==> config.mk <==
export PLATFORM = asap7
export DESIGN_NAME = rf_read_sequencer_flat
export DESIGN_NICKNAME = d
export VERILOG_FILES = /design/src/rtl/rf_read_sequencer_pkg.sv /design/src/rtl/rf_read_sequencer_if.sv /design/src/rtl/rf_operand_fwd.sv /design/src/rtl/rf_read_sequencer.sv /design/src/flat_wrapper.sv
export SDC_FILE = /design/constraint.sdc
export NUM_CORES = 1
export LEC_CHECK = 0
export ABC_AREA = 1
export BUFFER_PORTS_ARGS = -buffer_cell BUFx2_ASAP7_75t_R
export CORE_MARGIN = 2
export CORE_UTILIZATION = 35
export CORNER = TC
export CTS_BUF_LIST = BUFx8_ASAP7_75t_R
export DETAILED_ROUTE_END_ITERATION = 10
export PLACE_DENSITY = 0.66
export SLEW_MARGIN = 20
export SYNTH_ARGS = -nofsm -noshare
export SYNTH_HDL_FRONTEND = slang
export SYNTH_SLANG_ARGS = --single-unit
==> constraint.sdc <==
# times in ps, capacitances in fF
create_clock -name clock -period 430 [get_ports clock]
set_input_delay 21.5 -clock clock [delete_from_list [all_inputs] [get_ports clock]]
set_output_delay 21.5 -clock clock [all_outputs]
set_load 0.5 [all_outputs]
==> src/rtl/rf_read_sequencer_pkg.sv <==
// Shared definitions for the register-file read sequencer.
// Holds the sequencer FSM state encoding and the hard-wired zero register index.
package rf_read_sequencer_pkg;

    typedef enum logic [2:0] {
        IDLE  = 3'd0,
        RD_A  = 3'd1,
        RD_B  = 3'd2,
        CAP_B = 3'd3,
        HOLD  = 3'd4
    } seq_state_e;

    localparam int unsigned ZERO_REG = 0;

endpackage

==> src/rtl/rf_read_sequencer_if.sv <==
// Bus bundle between the read sequencer and its environment.
//   request side : req_valid/req_ready handshake with req_rs1/req_rs2
//   register file: rf_rdaddress out, rf_q back one cycle later
//   write snoop  : wr_en/wr_addr/wr_data copy of the register-file write port
//   operand side : op_valid/op_ready handshake with op_a/op_b, plus busy
// master = environment (requester, register file, consumer); slave = sequencer.
interface rf_read_sequencer_if #(
    parameter int ADDR_WIDTH = 3,
    parameter int DATA_WIDTH = 16
);
    logic                  req_valid;
    logic                  req_ready;
    logic [ADDR_WIDTH-1:0] req_rs1;
    logic [ADDR_WIDTH-1:0] req_rs2;
    logic [ADDR_WIDTH-1:0] rf_rdaddress;
    logic [DATA_WIDTH-1:0] rf_q;
    logic                  wr_en;
    logic [ADDR_WIDTH-1:0] wr_addr;
    logic [DATA_WIDTH-1:0] wr_data;
    logic                  op_valid;
    logic                  op_ready;
    logic [DATA_WIDTH-1:0] op_a;
    logic [DATA_WIDTH-1:0] op_b;
    logic                  busy;

    modport master (
        output req_valid, req_rs1, req_rs2, rf_q, wr_en, wr_addr, wr_data, op_ready,
        input  req_ready, rf_rdaddress, op_valid, op_a, op_b, busy
    );

    modport slave (
        input  req_valid, req_rs1, req_rs2, rf_q, wr_en, wr_addr, wr_data, op_ready,
        output req_ready, rf_rdaddress, op_valid, op_a, op_b, busy
    );
endinterface

==> src/rtl/rf_operand_fwd.sv <==
// Per-operand forwarding select.
//   addr      : latched register index of this operand
//   base      : value used when nothing newer is known (rf_q or the held operand)
//   wr_*      : snooped register-file write this cycle
//   fwd_valid/fwd_data : newest write seen earlier in the fetch window
//   hit       : this cycle's write targets this operand
//   value     : operand value to capture; register 0 always reads as zero
module rf_operand_fwd
    import rf_read_sequencer_pkg::*;
#(
    parameter int ADDR_WIDTH = 3,
    parameter int DATA_WIDTH = 16
) (
    input  logic [ADDR_WIDTH-1:0] addr,
    input  logic [DATA_WIDTH-1:0] base,
    input  logic                  wr_en,
    input  logic [ADDR_WIDTH-1:0] wr_addr,
    input  logic [DATA_WIDTH-1:0] wr_data,
    input  logic                  fwd_valid,
    input  logic [DATA_WIDTH-1:0] fwd_data,
    output logic                  hit,
    output logic [DATA_WIDTH-1:0] value
);

    localparam logic [ADDR_WIDTH-1:0] ZERO_ADDR = ADDR_WIDTH'(ZERO_REG);

    // Priority: zero register, then this cycle's write, then an earlier write, then base.
    always_comb begin
        hit   = 1'b0;
        value = base;
        if (addr == ZERO_ADDR) begin
            value = {DATA_WIDTH{1'b0}};
        end else if (wr_en && (wr_addr != ZERO_ADDR) && (wr_addr == addr)) begin
            hit   = 1'b1;
            value = wr_data;
        end else if (fwd_valid) begin
            value = fwd_data;
        end else begin
            value = base;
        end
    end

endmodule

==> src/rtl/rf_read_sequencer.sv <==
// Operand-fetch sequencer: accepts (rs1, rs2), reads both through a single
// synchronous register-file read port, forwards writes that race the reads,
// and presents op_a/op_b until the consumer takes them.
//   clock, reset : rising-edge clock, synchronous active-high reset
//   bus          : rf_read_sequencer_if slave (request, RF read, write snoop, operands)
module rf_read_sequencer
    import rf_read_sequencer_pkg::*;
#(
    parameter int ADDR_WIDTH = 3,
    parameter int DATA_WIDTH = 16
) (
    input  logic               clock,
    input  logic               reset,
    rf_read_sequencer_if.slave bus
);

    seq_state_e            state_r;
    seq_state_e            state_next_s;
    logic                  accept_s;
    logic                  window_s;
    logic [ADDR_WIDTH-1:0] rs1_r;
    logic [ADDR_WIDTH-1:0] rs2_r;
    logic [ADDR_WIDTH-1:0] rdaddress_s;
    logic [DATA_WIDTH-1:0] op_a_r;
    logic [DATA_WIDTH-1:0] op_b_r;
    logic [DATA_WIDTH-1:0] a_base_s;
    logic                  fwd_a_valid_r;
    logic                  fwd_b_valid_r;
    logic [DATA_WIDTH-1:0] fwd_a_data_r;
    logic [DATA_WIDTH-1:0] fwd_b_data_r;
    logic                  a_hit_s;
    logic                  b_hit_s;
    logic [DATA_WIDTH-1:0] a_value_s;
    logic [DATA_WIDTH-1:0] b_value_s;

    // Next-state logic; the write-snoop window covers the RD_A, RD_B and CAP_B edges.
    always_comb begin
        state_next_s = state_r;
        accept_s     = 1'b0;
        window_s     = 1'b0;
        case (state_r)
            IDLE: begin
                if (bus.req_valid) begin
                    accept_s     = 1'b1;
                    state_next_s = RD_A;
                end else begin
                    state_next_s = IDLE;
                end
            end
            RD_A: begin
                window_s     = 1'b1;
                state_next_s = RD_B;
            end
            RD_B: begin
                window_s     = 1'b1;
                state_next_s = CAP_B;
            end
            CAP_B: begin
                window_s     = 1'b1;
                state_next_s = HOLD;
            end
            HOLD: begin
                if (bus.op_ready) begin
                    state_next_s = IDLE;
                end else begin
                    state_next_s = HOLD;
                end
            end
            default: state_next_s = IDLE;
        endcase
    end

    // State register.
    always_ff @(posedge clock) begin
        if (reset) begin
            state_r <= IDLE;
        end else begin
            state_r <= state_next_s;
        end
    end

    // Read address and operand-A base: A is taken from rf_q on the RD_B edge,
    // then only patched by forwarding on the CAP_B edge.
    always_comb begin
        rdaddress_s = {ADDR_WIDTH{1'b0}};
        a_base_s    = op_a_r;
        case (state_r)
            RD_A:    rdaddress_s = rs1_r;
            RD_B: begin
                rdaddress_s = rs2_r;
                a_base_s    = bus.rf_q;
            end
            default: rdaddress_s = {ADDR_WIDTH{1'b0}};
        endcase
    end

    rf_operand_fwd #(.ADDR_WIDTH(ADDR_WIDTH), .DATA_WIDTH(DATA_WIDTH)) u_fwd_a (
        .addr      (rs1_r),
        .base      (a_base_s),
        .wr_en     (bus.wr_en),
        .wr_addr   (bus.wr_addr),
        .wr_data   (bus.wr_data),
        .fwd_valid (fwd_a_valid_r),
        .fwd_data  (fwd_a_data_r),
        .hit       (a_hit_s),
        .value     (a_value_s)
    );

    rf_operand_fwd #(.ADDR_WIDTH(ADDR_WIDTH), .DATA_WIDTH(DATA_WIDTH)) u_fwd_b (
        .addr      (rs2_r),
        .base      (bus.rf_q),
        .wr_en     (bus.wr_en),
        .wr_addr   (bus.wr_addr),
        .wr_data   (bus.wr_data),
        .fwd_valid (fwd_b_valid_r),
        .fwd_data  (fwd_b_data_r),
        .hit       (b_hit_s),
        .value     (b_value_s)
    );

    // Request latch, forwarding flags and operand capture; nothing moves in HOLD.
    always_ff @(posedge clock) begin
        if (reset) begin
            rs1_r         <= {ADDR_WIDTH{1'b0}};
            rs2_r         <= {ADDR_WIDTH{1'b0}};
            fwd_a_valid_r <= 1'b0;
            fwd_b_valid_r <= 1'b0;
            fwd_a_data_r  <= {DATA_WIDTH{1'b0}};
            fwd_b_data_r  <= {DATA_WIDTH{1'b0}};
            op_a_r        <= {DATA_WIDTH{1'b0}};
            op_b_r        <= {DATA_WIDTH{1'b0}};
        end else begin
            if (accept_s) begin
                rs1_r         <= bus.req_rs1;
                rs2_r         <= bus.req_rs2;
                fwd_a_valid_r <= 1'b0;
                fwd_b_valid_r <= 1'b0;
                fwd_a_data_r  <= {DATA_WIDTH{1'b0}};
                fwd_b_data_r  <= {DATA_WIDTH{1'b0}};
            end else if (window_s) begin
                if (a_hit_s) begin
                    fwd_a_valid_r <= 1'b1;
                    fwd_a_data_r  <= bus.wr_data;
                end
                if (b_hit_s) begin
                    fwd_b_valid_r <= 1'b1;
                    fwd_b_data_r  <= bus.wr_data;
                end
            end
            if ((state_r == RD_B) || (state_r == CAP_B)) begin
                op_a_r <= a_value_s;
            end
            if (state_r == CAP_B) begin
                op_b_r <= b_value_s;
            end
        end
    end

    assign bus.req_ready    = (state_r == IDLE);
    assign bus.busy         = (state_r != IDLE);
    assign bus.op_valid     = (state_r == HOLD);
    assign bus.rf_rdaddress = rdaddress_s;
    assign bus.op_a         = op_a_r;
    assign bus.op_b         = op_b_r;

endmodule

==> src/flat_wrapper.sv <==
// flat-port wrapper written by rule: the top's interface ports become plain ports
module rf_read_sequencer_flat import rf_read_sequencer_pkg::*;
#(
    parameter int ADDR_WIDTH = 3,
    parameter int DATA_WIDTH = 16
)
  (clock, reset, bus_req_valid, bus_req_rs1, bus_req_rs2, bus_rf_q, bus_wr_en, bus_wr_addr, bus_wr_data, bus_op_ready, bus_req_ready, bus_rf_rdaddress, bus_op_valid, bus_op_a, bus_op_b, bus_busy);
  rf_read_sequencer_if #(.ADDR_WIDTH(ADDR_WIDTH), .DATA_WIDTH(DATA_WIDTH)) bus_i ();
  input  logic clock;
  input  logic reset;
  input wire logic [$bits(bus_i.req_valid)-1:0] bus_req_valid;
  input wire logic [$bits(bus_i.req_rs1)-1:0] bus_req_rs1;
  input wire logic [$bits(bus_i.req_rs2)-1:0] bus_req_rs2;
  input wire logic [$bits(bus_i.rf_q)-1:0] bus_rf_q;
  input wire logic [$bits(bus_i.wr_en)-1:0] bus_wr_en;
  input wire logic [$bits(bus_i.wr_addr)-1:0] bus_wr_addr;
  input wire logic [$bits(bus_i.wr_data)-1:0] bus_wr_data;
  input wire logic [$bits(bus_i.op_ready)-1:0] bus_op_ready;
  output wire logic [$bits(bus_i.req_ready)-1:0] bus_req_ready;
  output wire logic [$bits(bus_i.rf_rdaddress)-1:0] bus_rf_rdaddress;
  output wire logic [$bits(bus_i.op_valid)-1:0] bus_op_valid;
  output wire logic [$bits(bus_i.op_a)-1:0] bus_op_a;
  output wire logic [$bits(bus_i.op_b)-1:0] bus_op_b;
  output wire logic [$bits(bus_i.busy)-1:0] bus_busy;
  assign bus_i.req_valid = bus_req_valid;
  assign bus_i.req_rs1 = bus_req_rs1;
  assign bus_i.req_rs2 = bus_req_rs2;
  assign bus_i.rf_q = bus_rf_q;
  assign bus_i.wr_en = bus_wr_en;
  assign bus_i.wr_addr = bus_wr_addr;
  assign bus_i.wr_data = bus_wr_data;
  assign bus_i.op_ready = bus_op_ready;
  assign bus_req_ready = bus_i.req_ready;
  assign bus_rf_rdaddress = bus_i.rf_rdaddress;
  assign bus_op_valid = bus_i.op_valid;
  assign bus_op_a = bus_i.op_a;
  assign bus_op_b = bus_i.op_b;
  assign bus_busy = bus_i.busy;
  rf_read_sequencer #(.ADDR_WIDTH(ADDR_WIDTH), .DATA_WIDTH(DATA_WIDTH)) u_core (.clock(clock), .reset(reset), .bus(bus_i));
endmodule
### Word level (Yosys, flattened, before mapping)

Index checks and enable logic that the tools add are counted.
Widths: inputs -> output; s select.

| storage, ports and cells | value |
|---|---|
| register bits | 75 |
| input port bits | 46 |

| operators by class | value |
|---|---|
| equal/unequal tests | 6 |
| multiplexer cells | 18 |
| reductions and logical operators | 15 |

Operator list:

| kind | number |
|---|---|
| $mux 16 | 7 |
| $pmux 3 s5 | 1 |
| $logic_not 3->1 | 3 |
| $mux 1 | 8 |
| $eq 3x2->1 const B | 2 |
| $eq 3x3->1 | 2 |
| $pmux 3 s2 | 1 |
| $reduce_and 2->1 | 3 |
| $reduce_bool 3->1 | 2 |
| $reduce_bool 4->1 | 1 |
| $eq 3x1->1 const B | 1 |
| $eq 3x3->1 const B | 1 |
| $logic_and 1x1->1 | 3 |
| $mux 3 | 1 |
| $reduce_or 3->1 | 1 |
| $reduce_or 2->1 | 1 |
| $logic_or 1x1->1 | 1 |

### Depth between registers and ports, before layout

Gate-level depths: netlist of run 1.

| depth | value |
|---|---|
| depth in word-level cells | 6 |
| gate-level depth with buffers | 9 |
| depth with buffers taken out | 8 |

### By module

A second synthesis of run 1 with hierarchy kept.

| unflattened totals | value |
|---|---|
| cell total of the unflattened synthesis | 667 |
| area total of the unflattened synthesis | 83.777 um^2 |

Modules (own cells, without submodules):

| module | area each (um^2) | cells an instance | instances |
|---|---|---|---|
| rf_read_sequencer | 59.924 | 459 | 1 |
| rf_operand_fwd | 11.926 | 104 | 2 |

### Least setup slack after synthesis of run 1

Ideal clock, no wire load.

| path | value |
|---|---|
| path type | register to register |
| from | register u_core.rs1_r[1] |
| to | register u_core.op_a_r[10] (netlist: u_core.bus.op_a[10]) |
| arrival | 276.5 ps |
| cell stages (with the launch flop) | 9 |
| path buffers | 1 |
| slack | 132.0 ps |
| clock period less this slack | 298.0 ps |
| library setup time | 21.5 ps |
| required time | 408.5 ps |
| cell sequence | DFFHQNx1 XOR2x2 NAND2x2 NOR2x2 NOR2x2 NOR2x2 BUFx6f NAND2x1 AOI21x1 |

| between the ends | value |
|---|---|
| cells in the longest elaborated chain, start to end | 4 |
| elaborated cells between the ends (all ways) | 7 |
| those cells by class | 1 x eq/ne; 2 x mux; 4 x reduce/logical |

RTL lines:

| what | line | source |
|---|---|---|
| start: declaration | rf_read_sequencer.sv:21 | `logic [ADDR_WIDTH-1:0] rs1_r;` |
| start signal: assignment | rf_read_sequencer.sv:124 | `rs1_r <= {ADDR_WIDTH{1'b0}};` |
| start signal: assignment | rf_read_sequencer.sv:134 | `rs1_r <= bus.req_rs1;` |
| $eq 3x3->1 | rf_operand_fwd.sv:33 | `end else if (wr_en && (wr_addr != ZERO_ADDR) && (wr_addr == addr)) begin` |
| $logic_and 1x1->1 | rf_operand_fwd.sv:33 |  |
| $reduce_bool 4->1 (no source line) / $mux 16 (equally long branches) | n/a |  |
| $reduce_and 2->1 (no source line) / $mux 16 (equally long branches) | n/a |  |
| end signal: assignment | rf_read_sequencer.sv:130 | `op_a_r <= {DATA_WIDTH{1'b0}};` |
| end signal: assignment | rf_read_sequencer.sv:151 | `op_a_r <= a_value_s;` |
| end: declaration | rf_read_sequencer.sv:24 | `logic [DATA_WIDTH-1:0] op_a_r;` |

Several ways; a longest one is shown, not always the timed one.
A chain may end at the register's enable or synchronous reset.

### Worst setup path after layout of run 1

| path | value |
|---|---|
| from | register u_core.rs1_r[2] |
| to | register u_core.op_a_r[9] (netlist: u_core.bus.op_a[9]) |

Same word-level chain as after synthesis.

==> impl_results.md, run 1 <==
* GR Overflow Total at 0
* Distinct cells, synth at 21
* Post-Syn Nets at 563
* WL M2 at 623 µm
* Worst-Margin Slew at about 160 ps
* CTS root buffer: BUFx8
* Leakage at roughly 63 nW
* Tcrit/Tclk final at 0.8692
* Final Hold Viols at 0
* Top sig layer: M5
* Status: finished, final reports clean
* CTS clk-pin slew, worst paths at roughly 18 ps
* Die Span Y at between 15 and 20 µm
* Max-cap violations at 0
* Pins over their slew limit at 0
* TritonCTS buffer count at 9
* H-tree levels at 3
* Crit. End Element: flop
* Setup TNS at 0 ps
* Global-route wire length before repair at roughly 2400 µm
* Clk sink count at 75
* Core Rows at 49
* Drt first-iter violations at 74
* Worst reg-to-reg path cell count at 7
* Flops & latches, synth at 75
* Worst skew pair latency at ~55 ps
* Port buffer count at slightly above 80
* DR vias at 4696
* Synth Instances at 517
* CTS tree: built
* Initial DRT Pass Iterations at 4
* Worst Path Arrival at slightly above 400 ps
* Core ar. at 176.5 µm²
* P&R area growth vs syn at 18.05%
* Power Density at 6860 nW/µm²
* Starting Density at 0.3584
* DRT Wirelength at around 1500 µm
* Detailed Place HPWL at 1169 µm
* Sequential area share after synthesis at 0.3458
* # diodes at 0
* ANT nets after route at 0
* Critical Path RT at ~470 ps
* Die Span X at approximately 17 µm
* DRC Markers at 0
* Syn Area/Cell at between 0.1 and 0.15 µm²
* Die area at 304.2 µm²
* Hold Crit Depth at 3
* Final min period at 373.7 ps
* Clock Tree Buf Depth at 2
* VDD IR max at 1.858 mV
* Routed len/inst at 2.101 µm
* Power after layout at 0.0005122 W
* Top Ports at between 80 and 90
* Synthesized area at around 63 µm²
* Vias in the first global route at around 4500
* Post-CTS Setup Inserts at 0
* Nets at roughly 660
* Synth warn at 1
* Via density at roughly 6.6
* Ratio of cells with drive above 1 in the final layout at 0.2561
* Slew margin rel. at 0.5064
* Setup violators final at 0
* Post-route clock skew at between 3 and 4 ps
* Final setup margin at ~56 ps
* Unrepaired setup endpoints after global routing: no
* Kind of critical path: reg -> reg
* Post-Place Worst Slack at about 60 ps
* M3 routed WL at roughly 650 µm
* Setup crit start kind: flop
* Hold Crit Class: in -> reg
* Final Wtd Congestion at between 0.5 and 0.6
* Fmax at roughly 2700 MHz
* Worst-path fanout max at 18
* Routed M4 length at roughly 150 µm
* Gr usage total at 0.06113
* Largest net degree at the start of global routing at 34
area by class of cell:
| type | count | area (µm²) |
|---|---|---|
| inverters | 64 | 2.829 |
| well taps | 98 | 2.858 |
| repair buffers | 115 | 8.675 |
| clock inverters | 7 | 0.6415 |
| fillers | 940 | 101.8 |
| flip-flops and latches | 75 | 21.87 |
| clock buffers | 9 | 1.575 |
| multi-input cells | 347 | 36.22 |
cell usage after synthesis:
| master | instances | area share |
|---|---|---|
| AOI21x1 | 86 | 0.16 |
| INVx2 | 2 | 0.0018 |
| AOI211x1 | 5 | 0.014 |
| OA21x2 | 3 | 0.0048 |
| OA211x2 | 6 | 0.011 |
| DFFHQNx1 | 75 | 0.35 |
| NAND2x1 | 70 | 0.097 |
| OR3x1 | 3 | 0.0041 |
| NOR2x2 | 5 | 0.012 |
| NOR2x1 | 41 | 0.057 |
| XOR2x2 | 6 | 0.015 |
| AO21x1 | 63 | 0.087 |
| NAND2x2 | 3 | 0.0069 |
| OAI22x1 | 3 | 0.0069 |
| AND3x1 | 3 | 0.0041 |
| BUFx6f | 1 | 0.0023 |
| INVx1 | 62 | 0.043 |
| NAND3x1 | 5 | 0.013 |
| BUFx2 | 30 | 0.035 |
| AND2x2 | 2 | 0.0028 |
| OAI21x1 | 43 | 0.079 |
path summary, 6_finish.rpt:
path	startpoint	end	slack [ps]
hold reg to reg	u_core.fwd_a_data_r[6]	u_core.fwd_a_data_r[6]	59
hold / removal	bus_wr_data[1]	u_core.fwd_b_data_r[1]	3
setup reg to reg	u_core.rs1_r[2]	u_core.bus.op_a[9]	56
setup / recovery	u_core.rs1_r[2]	u_core.bus.op_a[9]	56
worst max-delay path, stage by stage, from the launching register on:
cell and delay (ps):
DFFHQNx1 69, XOR2x2 45, NAND2x2 12, NOR2x2 50, NOR2x2 71, NOR2x2 69, NAND2x1 20, AOI21x1 14
report_power, final:
| group | switching (W) | leakage [nW] | internal, W |
|---|---|---|---|
| combinational | 0.0000767 | 43.1 | 0.0000429 |
| sequential | 0.00000606 | 16.5 | 0.000219 |
| clock | 0.0000877 | 2.92 | 0.0000799 |
state kept, by name, indices dropped and copies added (netlist names):
name	count
u_core.bus.op_a	16
u_core.bus.op_b	16
u_core.fwd_a_data_r	16
u_core.fwd_a_valid_r	1
u_core.fwd_b_data_r	16
u_core.fwd_b_valid_r	1
u_core.rs1_r	3
u_core.rs2_r	3
u_core.state_r	3
through the flow:
stage	utilization	hold slack [ps]	cells	instance area, µm²
2_1_floorplan	-	29.02	517	63.25
3_3_place_gp	0.4006	50.47	677	70.70
3_5_place_dp	0.4023	51.30	679	70.99
4_1_cts	0.4231	0.9795	715	74.66
5_1_grt	0.4231	2.335	715	74.66
6_report	0.4231	2.557	715	74.66
repair_timing:
action / in CTS / in global routing
hold endpoints to repair: 31 / 0
resized for setup: 0 / 0
hold buffers: 20 / 0
cell families (layout without fill, tap and decap cells):
family / after synthesis / count (layout) / share of synthesized area
AO/OA/AOI/OAI: 209 / 209 / 0.3617
XOR/XNOR: 6 / 6 / 0.01521
buffers and inverters: 95 / 195 / 0.08160
flip-flops: 75 / 75 / 0.3458
AND/OR/NAND/NOR: 132 / 132 / 0.1957
layout by cell type, fill, tap and decap left out:
cell type and n:
BUFx6f 2, INVx5 2, BUFx3 10, NAND2x2 3, BUFx2 103, INVx6 1, OA21x2 3, OA211x2 6
INVx4 2, XOR2x2 6, OR3x1 3, DFFHQNx1 75, NAND2x1 70, AO21x1 63, AND3x1 3, OAI21x1 43
AOI21x1 86, OAI22x1 3, NOR2x1 41, BUFx8 9, INVx3 2, AOI211x1 5, NAND3x1 5, AND2x2 2
INVx1 62, INVx2 2, NOR2x2 5
metal layers:
layer | global-route usage | vias up
M5 | 0.02564 | 0
M2 | 0.1407 | 2530
M1 | - | 1883
M6 | 0 | 0
M4 | 0.02529 | 58
M3 | 0.1087 | 225
M7 | 0 | -
(Power assumes the default switching activity.)
==> run 2, diff against run 1 <==
==> constraint.sdc (replaced) <==
# times in ps, capacitances in fF
create_clock -name clock -period 450 [get_ports clock]
set_input_delay 22.5 -clock clock [delete_from_list [all_inputs] [get_ports clock]]
set_output_delay 22.5 -clock clock [all_outputs]
set_load 0.5 [all_outputs]
==> impl_results.md, run 2 (synthesis gave the netlist of run 1 again) <==
* Status: finished, final reports clean
* P&R area growth vs syn at 17.47%
* VDD IR max at around 2.4 mV
* Final setup margin at about 72 ps
* DRC Markers at 0
* Setup violators final at 0
* Sequential Power Share at 0.441
* Setup crit start kind: flop
* Logic gate share of total power at 0.232
* Setup slack, reg-to-reg at 72 ps
* Core ar. at 176.5 µm²
* Die area at between 300 and 400 µm²
* Post-CTS Setup Inserts at 0
* Worst reg-to-reg path cell count at 7
* Crit. End Element: flop
* Global-route wire length before repair at between 2000 and 2500 µm
* Hold Crit Depth at 3
* Power Density at approximately 6600 nW/µm²
* Sw Ratio at 0.3114
* CTS tree: built
* Post-CTS sizing at 0
* Max-cap violations at 0
* H-tree levels at 3
* Via density at roughly 6.7
* Post-route clock skew at between 3 and 4 ps
* CTS root buffer: BUFx8
* Hold buffer count at cts at 12
* Detailed Place HPWL at 1179 µm
* Leakage at just over 60 nW
* Max incr delay on CP at 71 ps
* CP delay by family, top: simple AND/OR/NAND/NOR gates
* Vias in the first global route at around 4400
* Final Hold Viols at 0
* Fmax at 2649 MHz
* Die Span Y at approximately 17 µm
* Crit path buffers/inverters at 0
* Nets at about 650
* Gr usage total at 0.06209
* Worst Path Arrival at ~420 ps
* Top Ports at 84
* CP Cell Sequence: XOR2x2 -> NAND2x2 -> NOR2x2 -> NOR2x2 -> NOR2x2 -> NAND2x1 -> AOI21x1
* Initial DRT Pass Iterations at 2
* Final Wtd Congestion at 0.5453
* Register Area at ~22 µm²
* Power after layout at roughly 0.0005 W
* DR vias at 4726
* Hold_sp: bus_wr_data[15]
* Pins over their slew limit at 0
* Worst-path fanout max at 18
* Critical Path RT at around 490 ps
* DRT Wirelength at ~1500 µm
* Die Span X at roughly 17 µm
* Clock Power Share at 0.327
* Final core occ at 0.4211
* Final min period at around 380 ps
* Fillers at 930
* GR Overflow Total at 0
* TritonCTS buffer count at 9
* Drt first-iter violations at between 70 and 80
* Routed len/inst at approximately 2.2 µm
* Area occupied by multi-input gates at approximately 36 µm²
* Critical Path Most Common Cell: NOR2x2
* Clock Tree Buf Depth at 2
* Worst hold endpoint: u_core.fwd_b_data_r[15]
* Most common cell after layout, fill and taps aside: BUFx2
* Port buffer count at a little over 80
* Worst-Margin Slew at around 150 ps
* Hold Crit Class: in -> reg
* Power Internal at 0.0003368 W
* CTS clk-pin slew, worst paths at approximately 17 ps
* Largest net degree at the start of global routing at 34
* Commonest cells after routing, fill and taps aside: BUFx2, AOI21x1, DFFHQNx1
* NetSw at 0.0001523 W
* Origin of the critical flop-to-flop path: u_core.rs1_r[2]
* ANT nets after route at 0
* Worst path slowest cell: NOR2x2
* Clk sink count at 75
* Kind of critical path: reg -> reg
* Post-Place Worst Slack at slightly below 80 ps
* Core Rows at 49
* Starting Density at 0.3584
* Worst skew pair latency at approximately 54 ps
* Reg-to-Reg End: u_core.bus.op_a[6]
* Setup TNS at 0 ps
* Ratio of cells with drive above 1 in the final layout at 0.2471
* # diodes at 0
* Slew margin rel. at 0.5260
* Unrepaired setup endpoints after global routing: no
* Tcrit/Tclk final at 0.8390
==> run 2: worst max path at each step <==
stage	start	endpoint	slack (ps)	cells past startpoint
2_1_floorplan	u_core.rs1_r[1]	u_core.bus.op_a[10]	152	8
3_3_place_gp	u_core.rs1_r[0]	u_core.fwd_a_valid_r	86	7
5_1_grt	u_core.rs1_r[2]	u_core.bus.op_a[8]	58	7
6_report	u_core.rs1_r[2]	u_core.bus.op_a[6]	72	7
4_1_cts	u_core.rs1_r[2]	u_core.bus.op_a[8]	75	7
3_5_place_dp	u_core.rs1_r[2]	u_core.fwd_a_valid_r	79	7
==> run 2: through the flow <==
| step | hold WS, ps | std cells | cell area, µm² |
|---|---|---|---|
| after global placement | 51.39 | 679 | 70.87 |
| after detailed placement | 52.31 | 679 | 70.87 |
| after CTS | 0.8011 | 707 | 74.01 |
| final | 1.961 | 709 | 74.30 |
| after global routing | 0.8442 | 709 | 74.30 |
| after floorplan | 30.02 | 517 | 63.25 |
==> run 2: area by class of cell <==
cell class / instances / share of cell area
Multi-Input combinational cell: 347 / 0.4874
Timing Repair Buffer: 109 / 0.1113
Sequential cell: 75 / 0.2943
Clock inverter: 5 / 0.004513
Tap cell: 98 / 0.03846
Inverter: 64 / 0.03807
Clock buffer: 11 / 0.02590
==> run 2: metal layers <==
| layer | vias up | wire (µm) | GRT usage | share of wire |
|---|---|---|---|---|
| M1 | 1871 | - | - | - |
| M2 | 2526 | 605 | 0.1421 | 0.40 |
| M3 | 267 | 678 | 0.1111 | 0.44 |
| M4 | 62 | 166 | 0.02658 | 0.11 |
| M5 | 0 | 76 | 0.02497 | 0.050 |
| M6 | 0 | 0 | 0 | 0 |
| M7 | - | 0 | 0 | 0 |
==> run 2: tightest hold or removal path, stage by stage <==
cell     delay, ps
BUFx2           17
INVx1           17
AOI21x1         13
==> run 2: power by group through the flow <==
| stage | Combinational [W] | Sequential (W) | Clock (W) |
|---|---|---|---|
| 6_report | 0.000114 | 0.000216 | 0.000160 |
| 5_1_grt | 0.000120 | 0.000216 | 0.000169 |
| 2_1_floorplan | 0.0000875 | 0.000222 | 0 |
| 4_1_cts | 0.000113 | 0.000216 | 0.000162 |
| 3_3_place_gp | 0.000111 | 0.000222 | 0 |
| 3_5_place_dp | 0.000111 | 0.000222 | 0 |
==> run 3, diff against run 2 <==
--- a/config.mk
+++ b/config.mk
@@ -5,14 +5,14 @@
 export SDC_FILE = /design/constraint.sdc
 export NUM_CORES = 1
 export LEC_CHECK = 0
-export ABC_AREA = 1
+export ABC_AREA = 0
 export BUFFER_PORTS_ARGS = -buffer_cell BUFx2_ASAP7_75t_R
 export CORE_MARGIN = 2
 export CORE_UTILIZATION = 35
 export CORNER = TC
 export CTS_BUF_LIST = BUFx8_ASAP7_75t_R
 export DETAILED_ROUTE_END_ITERATION = 10
-export PLACE_DENSITY = 0.66
+export PLACE_DENSITY = 0.68
 export SLEW_MARGIN = 20
 export SYNTH_ARGS = -nofsm -noshare
 export SYNTH_HDL_FRONTEND = slang
==> constraint.sdc (replaced) <==
# times in ps, capacitances in fF
create_clock -name clock -period 308 [get_ports clock]
set_input_delay 15.4 -clock clock [delete_from_list [all_inputs] [get_ports clock]]
set_output_delay 15.4 -clock clock [all_outputs]
set_load 0.5 [all_outputs]
==> impl_results.md, run 3 <==
* Status: finished, final reports clean
* H-tree levels at 3
* Kind of critical path: reg -> reg
* Power Internal at ~0.00048 W
* Post-route clock skew at approximately 2.7 ps
* Die Span X at roughly 17 µm
* Pins over their slew limit at 0
* Core ar. at around 160 µm²
* Setup slack, reg-to-reg at 18 ps
* Clock Tree Buf Depth at 2
* Vias in the first global route at roughly 4200
* Via density at 7.151
* Worst reg-to-reg path cell count at 4
* Power Density at around 9800 nW/µm²
* Detailed Place HPWL at about 1000 µm
* GR Overflow Total at 0
* Fillers at ~800
* Largest net degree at the start of global routing at 34
* Final min period at between 200 and 300 ps
* Placed cell count at about 600
* DRT Wirelength at about 1400 µm
* Post-Syn Nets at 483
* Worst hold endpoint: u_core.state_r[2]
* Post-CTS sizing at 0
* Final Hold Viols at 0
* Commonest cells after routing, fill and taps aside: BUFx2, DFFHQNx1, INVx1
* Worst-Margin Slew at between 100 and 150 ps
* Nets at ~580
* Crit. End Element: flop
* Most common cell after layout, fill and taps aside: BUFx2
* Post-synth ARST share at 0
* Drt first-iter violations at 120
* Gr usage total at 0.06215
* Post-synth top area share at 0.3916
* Syn Area/Cell at roughly 0.13 µm²
* Final Wtd Congestion at ~0.54
* Hold_sp: bus_op_ready
* Ratio of cells with drive above 1 in the final layout at 0.4405
* Core Rows at between 40 and 50
* Unrepaired setup endpoints after global routing: no
* Global-route wire length before repair at roughly 2200 µm
* Logic gate share of total power at 0.172
* Flops & latches, synth at between 70 and 80
* Sequential area share after synthesis at 0.3916
* Critical Path RT at 350 ps
* Sequential Power Share at 0.474
* Setup violators final at 0
* Routed len/inst at between 2 and 2.5 µm
* Sw Ratio at 0.2644
* Die area at between 200 and 300 µm²
* CTS tree: built
* Max-cap violations at 0
* Fmax at 3447 MHz
* Starting Density at 0.3589
* Hold Crit Class: in -> reg
* CTS clk-pin slew, worst paths at 15 ps
* Slew margin rel. at 0.5671
* M3 routed WL at between 600 and 700 µm
* Clk sink count at between 70 and 80
* Tcrit/Tclk final at 0.9419
* DRC Markers at 0
* Most numerous cell in the Yosys netlist: DFFHQNx1
* Worst Path Arrival at between 300 and 400 ps
* ANT nets after route at 0
* DR vias at 4505
* Leakage at 61.46 nW
* Area leader, netlist: DFFHQNx1
* Synth cell count leaders: DFFHQNx1, INVx1, OA211x2, BUFx2, NOR2x1
* Origin of the critical flop-to-flop path: u_core.rs1_r[2]
* VDD IR max at about 3.1 mV
* Synthesized area at around 56 µm²
* P&R area growth vs syn at 20.29%
* Setup TNS at 0 ps
* Routed M4 length at 179 µm
* WL M2 at 510 µm
* Synth Instances at ~440
* Synth warn at 1
* Die Span Y at 16.63 µm
* Distinct cells, synth at 27
* TritonCTS buffer count at 9
* # diodes at 0
* Setup crit start kind: flop
* Reg-to-Reg End: u_core.bus.op_a[14]
* NetSw at between 0.00015 and 0.0002 W
* Worst skew pair latency at ~54 ps
* Port buffer count at a little over 80
* Top Ports at 84
* Clock Power Share at 0.354
* Synth top area cells: DFFHQNx1, AO221x1, OA211x2
* Final cell count without fillers at 630
* Worst-path fanout max at 16
* CTS root buffer: BUFx8
* Top FF cell, synth: DFFHQNx1
* Initial DRT Pass Iterations at 4
* Hold Crit Depth at 4
run 3: cell types whose count changed in the layout (fill, tap and decap cells not counted), sizes merged, moves of 32 or more:
| cell | before | now |
|---|---|---|
| AO221 | 0 | 32 |
| AOI21 | 86 | 5 |
| OA211 | 6 | 38 |
| OR2 | 0 | 32 |
| OAI21 | 43 | 0 |
| NAND2 | 73 | 13 |
run 3: routing by layer:
| metal | up-vias | GRT usage | part of all wire |
|---|---|---|---|
| M6 | 0 | 0 | 0 |
| M5 | 0 | 0.01520 | 0.039 |
| M1 | 1743 | - | - |
| M3 | 337 | 0.1239 | 0.48 |
| M7 | - | 0 | 0 |
| M4 | 55 | 0.03382 | 0.13 |
| M2 | 2370 | 0.1288 | 0.36 |
run 3: worst max-delay path, stage by stage, from the launching register on:
cell and delay, ps:
DFFHQNx1 70, XNOR2x1 33, OR5x1 62, AOI21x1 58, AO33x2 52
run 3: worst max-delay path by stage:
stage	start	endpoint	slack, ps
after CTS	u_core.rs1_r[2]	u_core.bus.op_a[14]	15
after detailed placement	u_core.rs1_r[2]	u_core.bus.op_a[14]	11
after global placement	u_core.rs1_r[2]	u_core.bus.op_a[14]	17
final	u_core.rs1_r[2]	u_core.bus.op_a[14]	18
after floorplan	u_core.rs1_r[2]	u_core.bus.op_a[14]	34
after global routing	u_core.rs1_r[2]	u_core.bus.op_a[14]	8
run 3: logic make-up (layout without fill, tap and decap cells):
| family | count (synthesis) | count (layout) | share of synthesized area |
|---|---|---|---|
| AO/OA/AOI/OAI | 146 | 146 | 0.3172 |
| XOR/XNOR | 6 | 6 | 0.01802 |
| buffers and inverters | 112 | 213 | 0.1117 |
| flip-flops | 75 | 75 | 0.3916 |
| AND/OR/NAND/NOR | 98 | 98 | 0.1614 |
run 3: area by class of cell:
cell class	instances	area (µm²)	share of cell area
tap	92	2.683	0.03994
clock inverter	5	0.3353	0.004992
sequential	75	21.87	0.3256
clock buffer	11	1.925	0.02865
inverter	72	3.149	0.04689
multi-input combinational	250	27.73	0.4129
timing repair buffer	125	9.477	0.1411
run 3: power by group through the flow:
stage	Clock (W)	Combinational (W)	Sequential [W]
2_1_floorplan	0	0.0000816	0.000319
3_3_place_gp	0	0.000107	0.000321
3_5_place_dp	0	0.000108	0.000321
4_1_cts	0.000234	0.000114	0.000311
5_1_grt	0.000242	0.000119	0.000311
6_report	0.000233	0.000113	0.000311
run 3: through the flow:
stage	utilization	instance area, µm²	hold slack (ps)	worst slack, ps	total power, W
3_5_place_dp	0.4055	63.09	39.02	11.13	0.0004288
6_report	0.4317	67.17	4.140	17.89	0.0006570
3_3_place_gp	0.4055	63.09	38.84	17.50	0.0004275
2_1_floorplan	-	55.84	27.73	33.82	0.0004006
5_1_grt	0.4317	67.17	3.665	8.208	0.0006724
4_1_cts	0.4317	67.17	1.642	15.34	0.0006592
run 3: repair_timing:
action,in CTS,in global routing
hold buffers,25,0
hold endpoints to repair,40,0
endpoints found under the setup margin,0,0
setup buffers,0,0
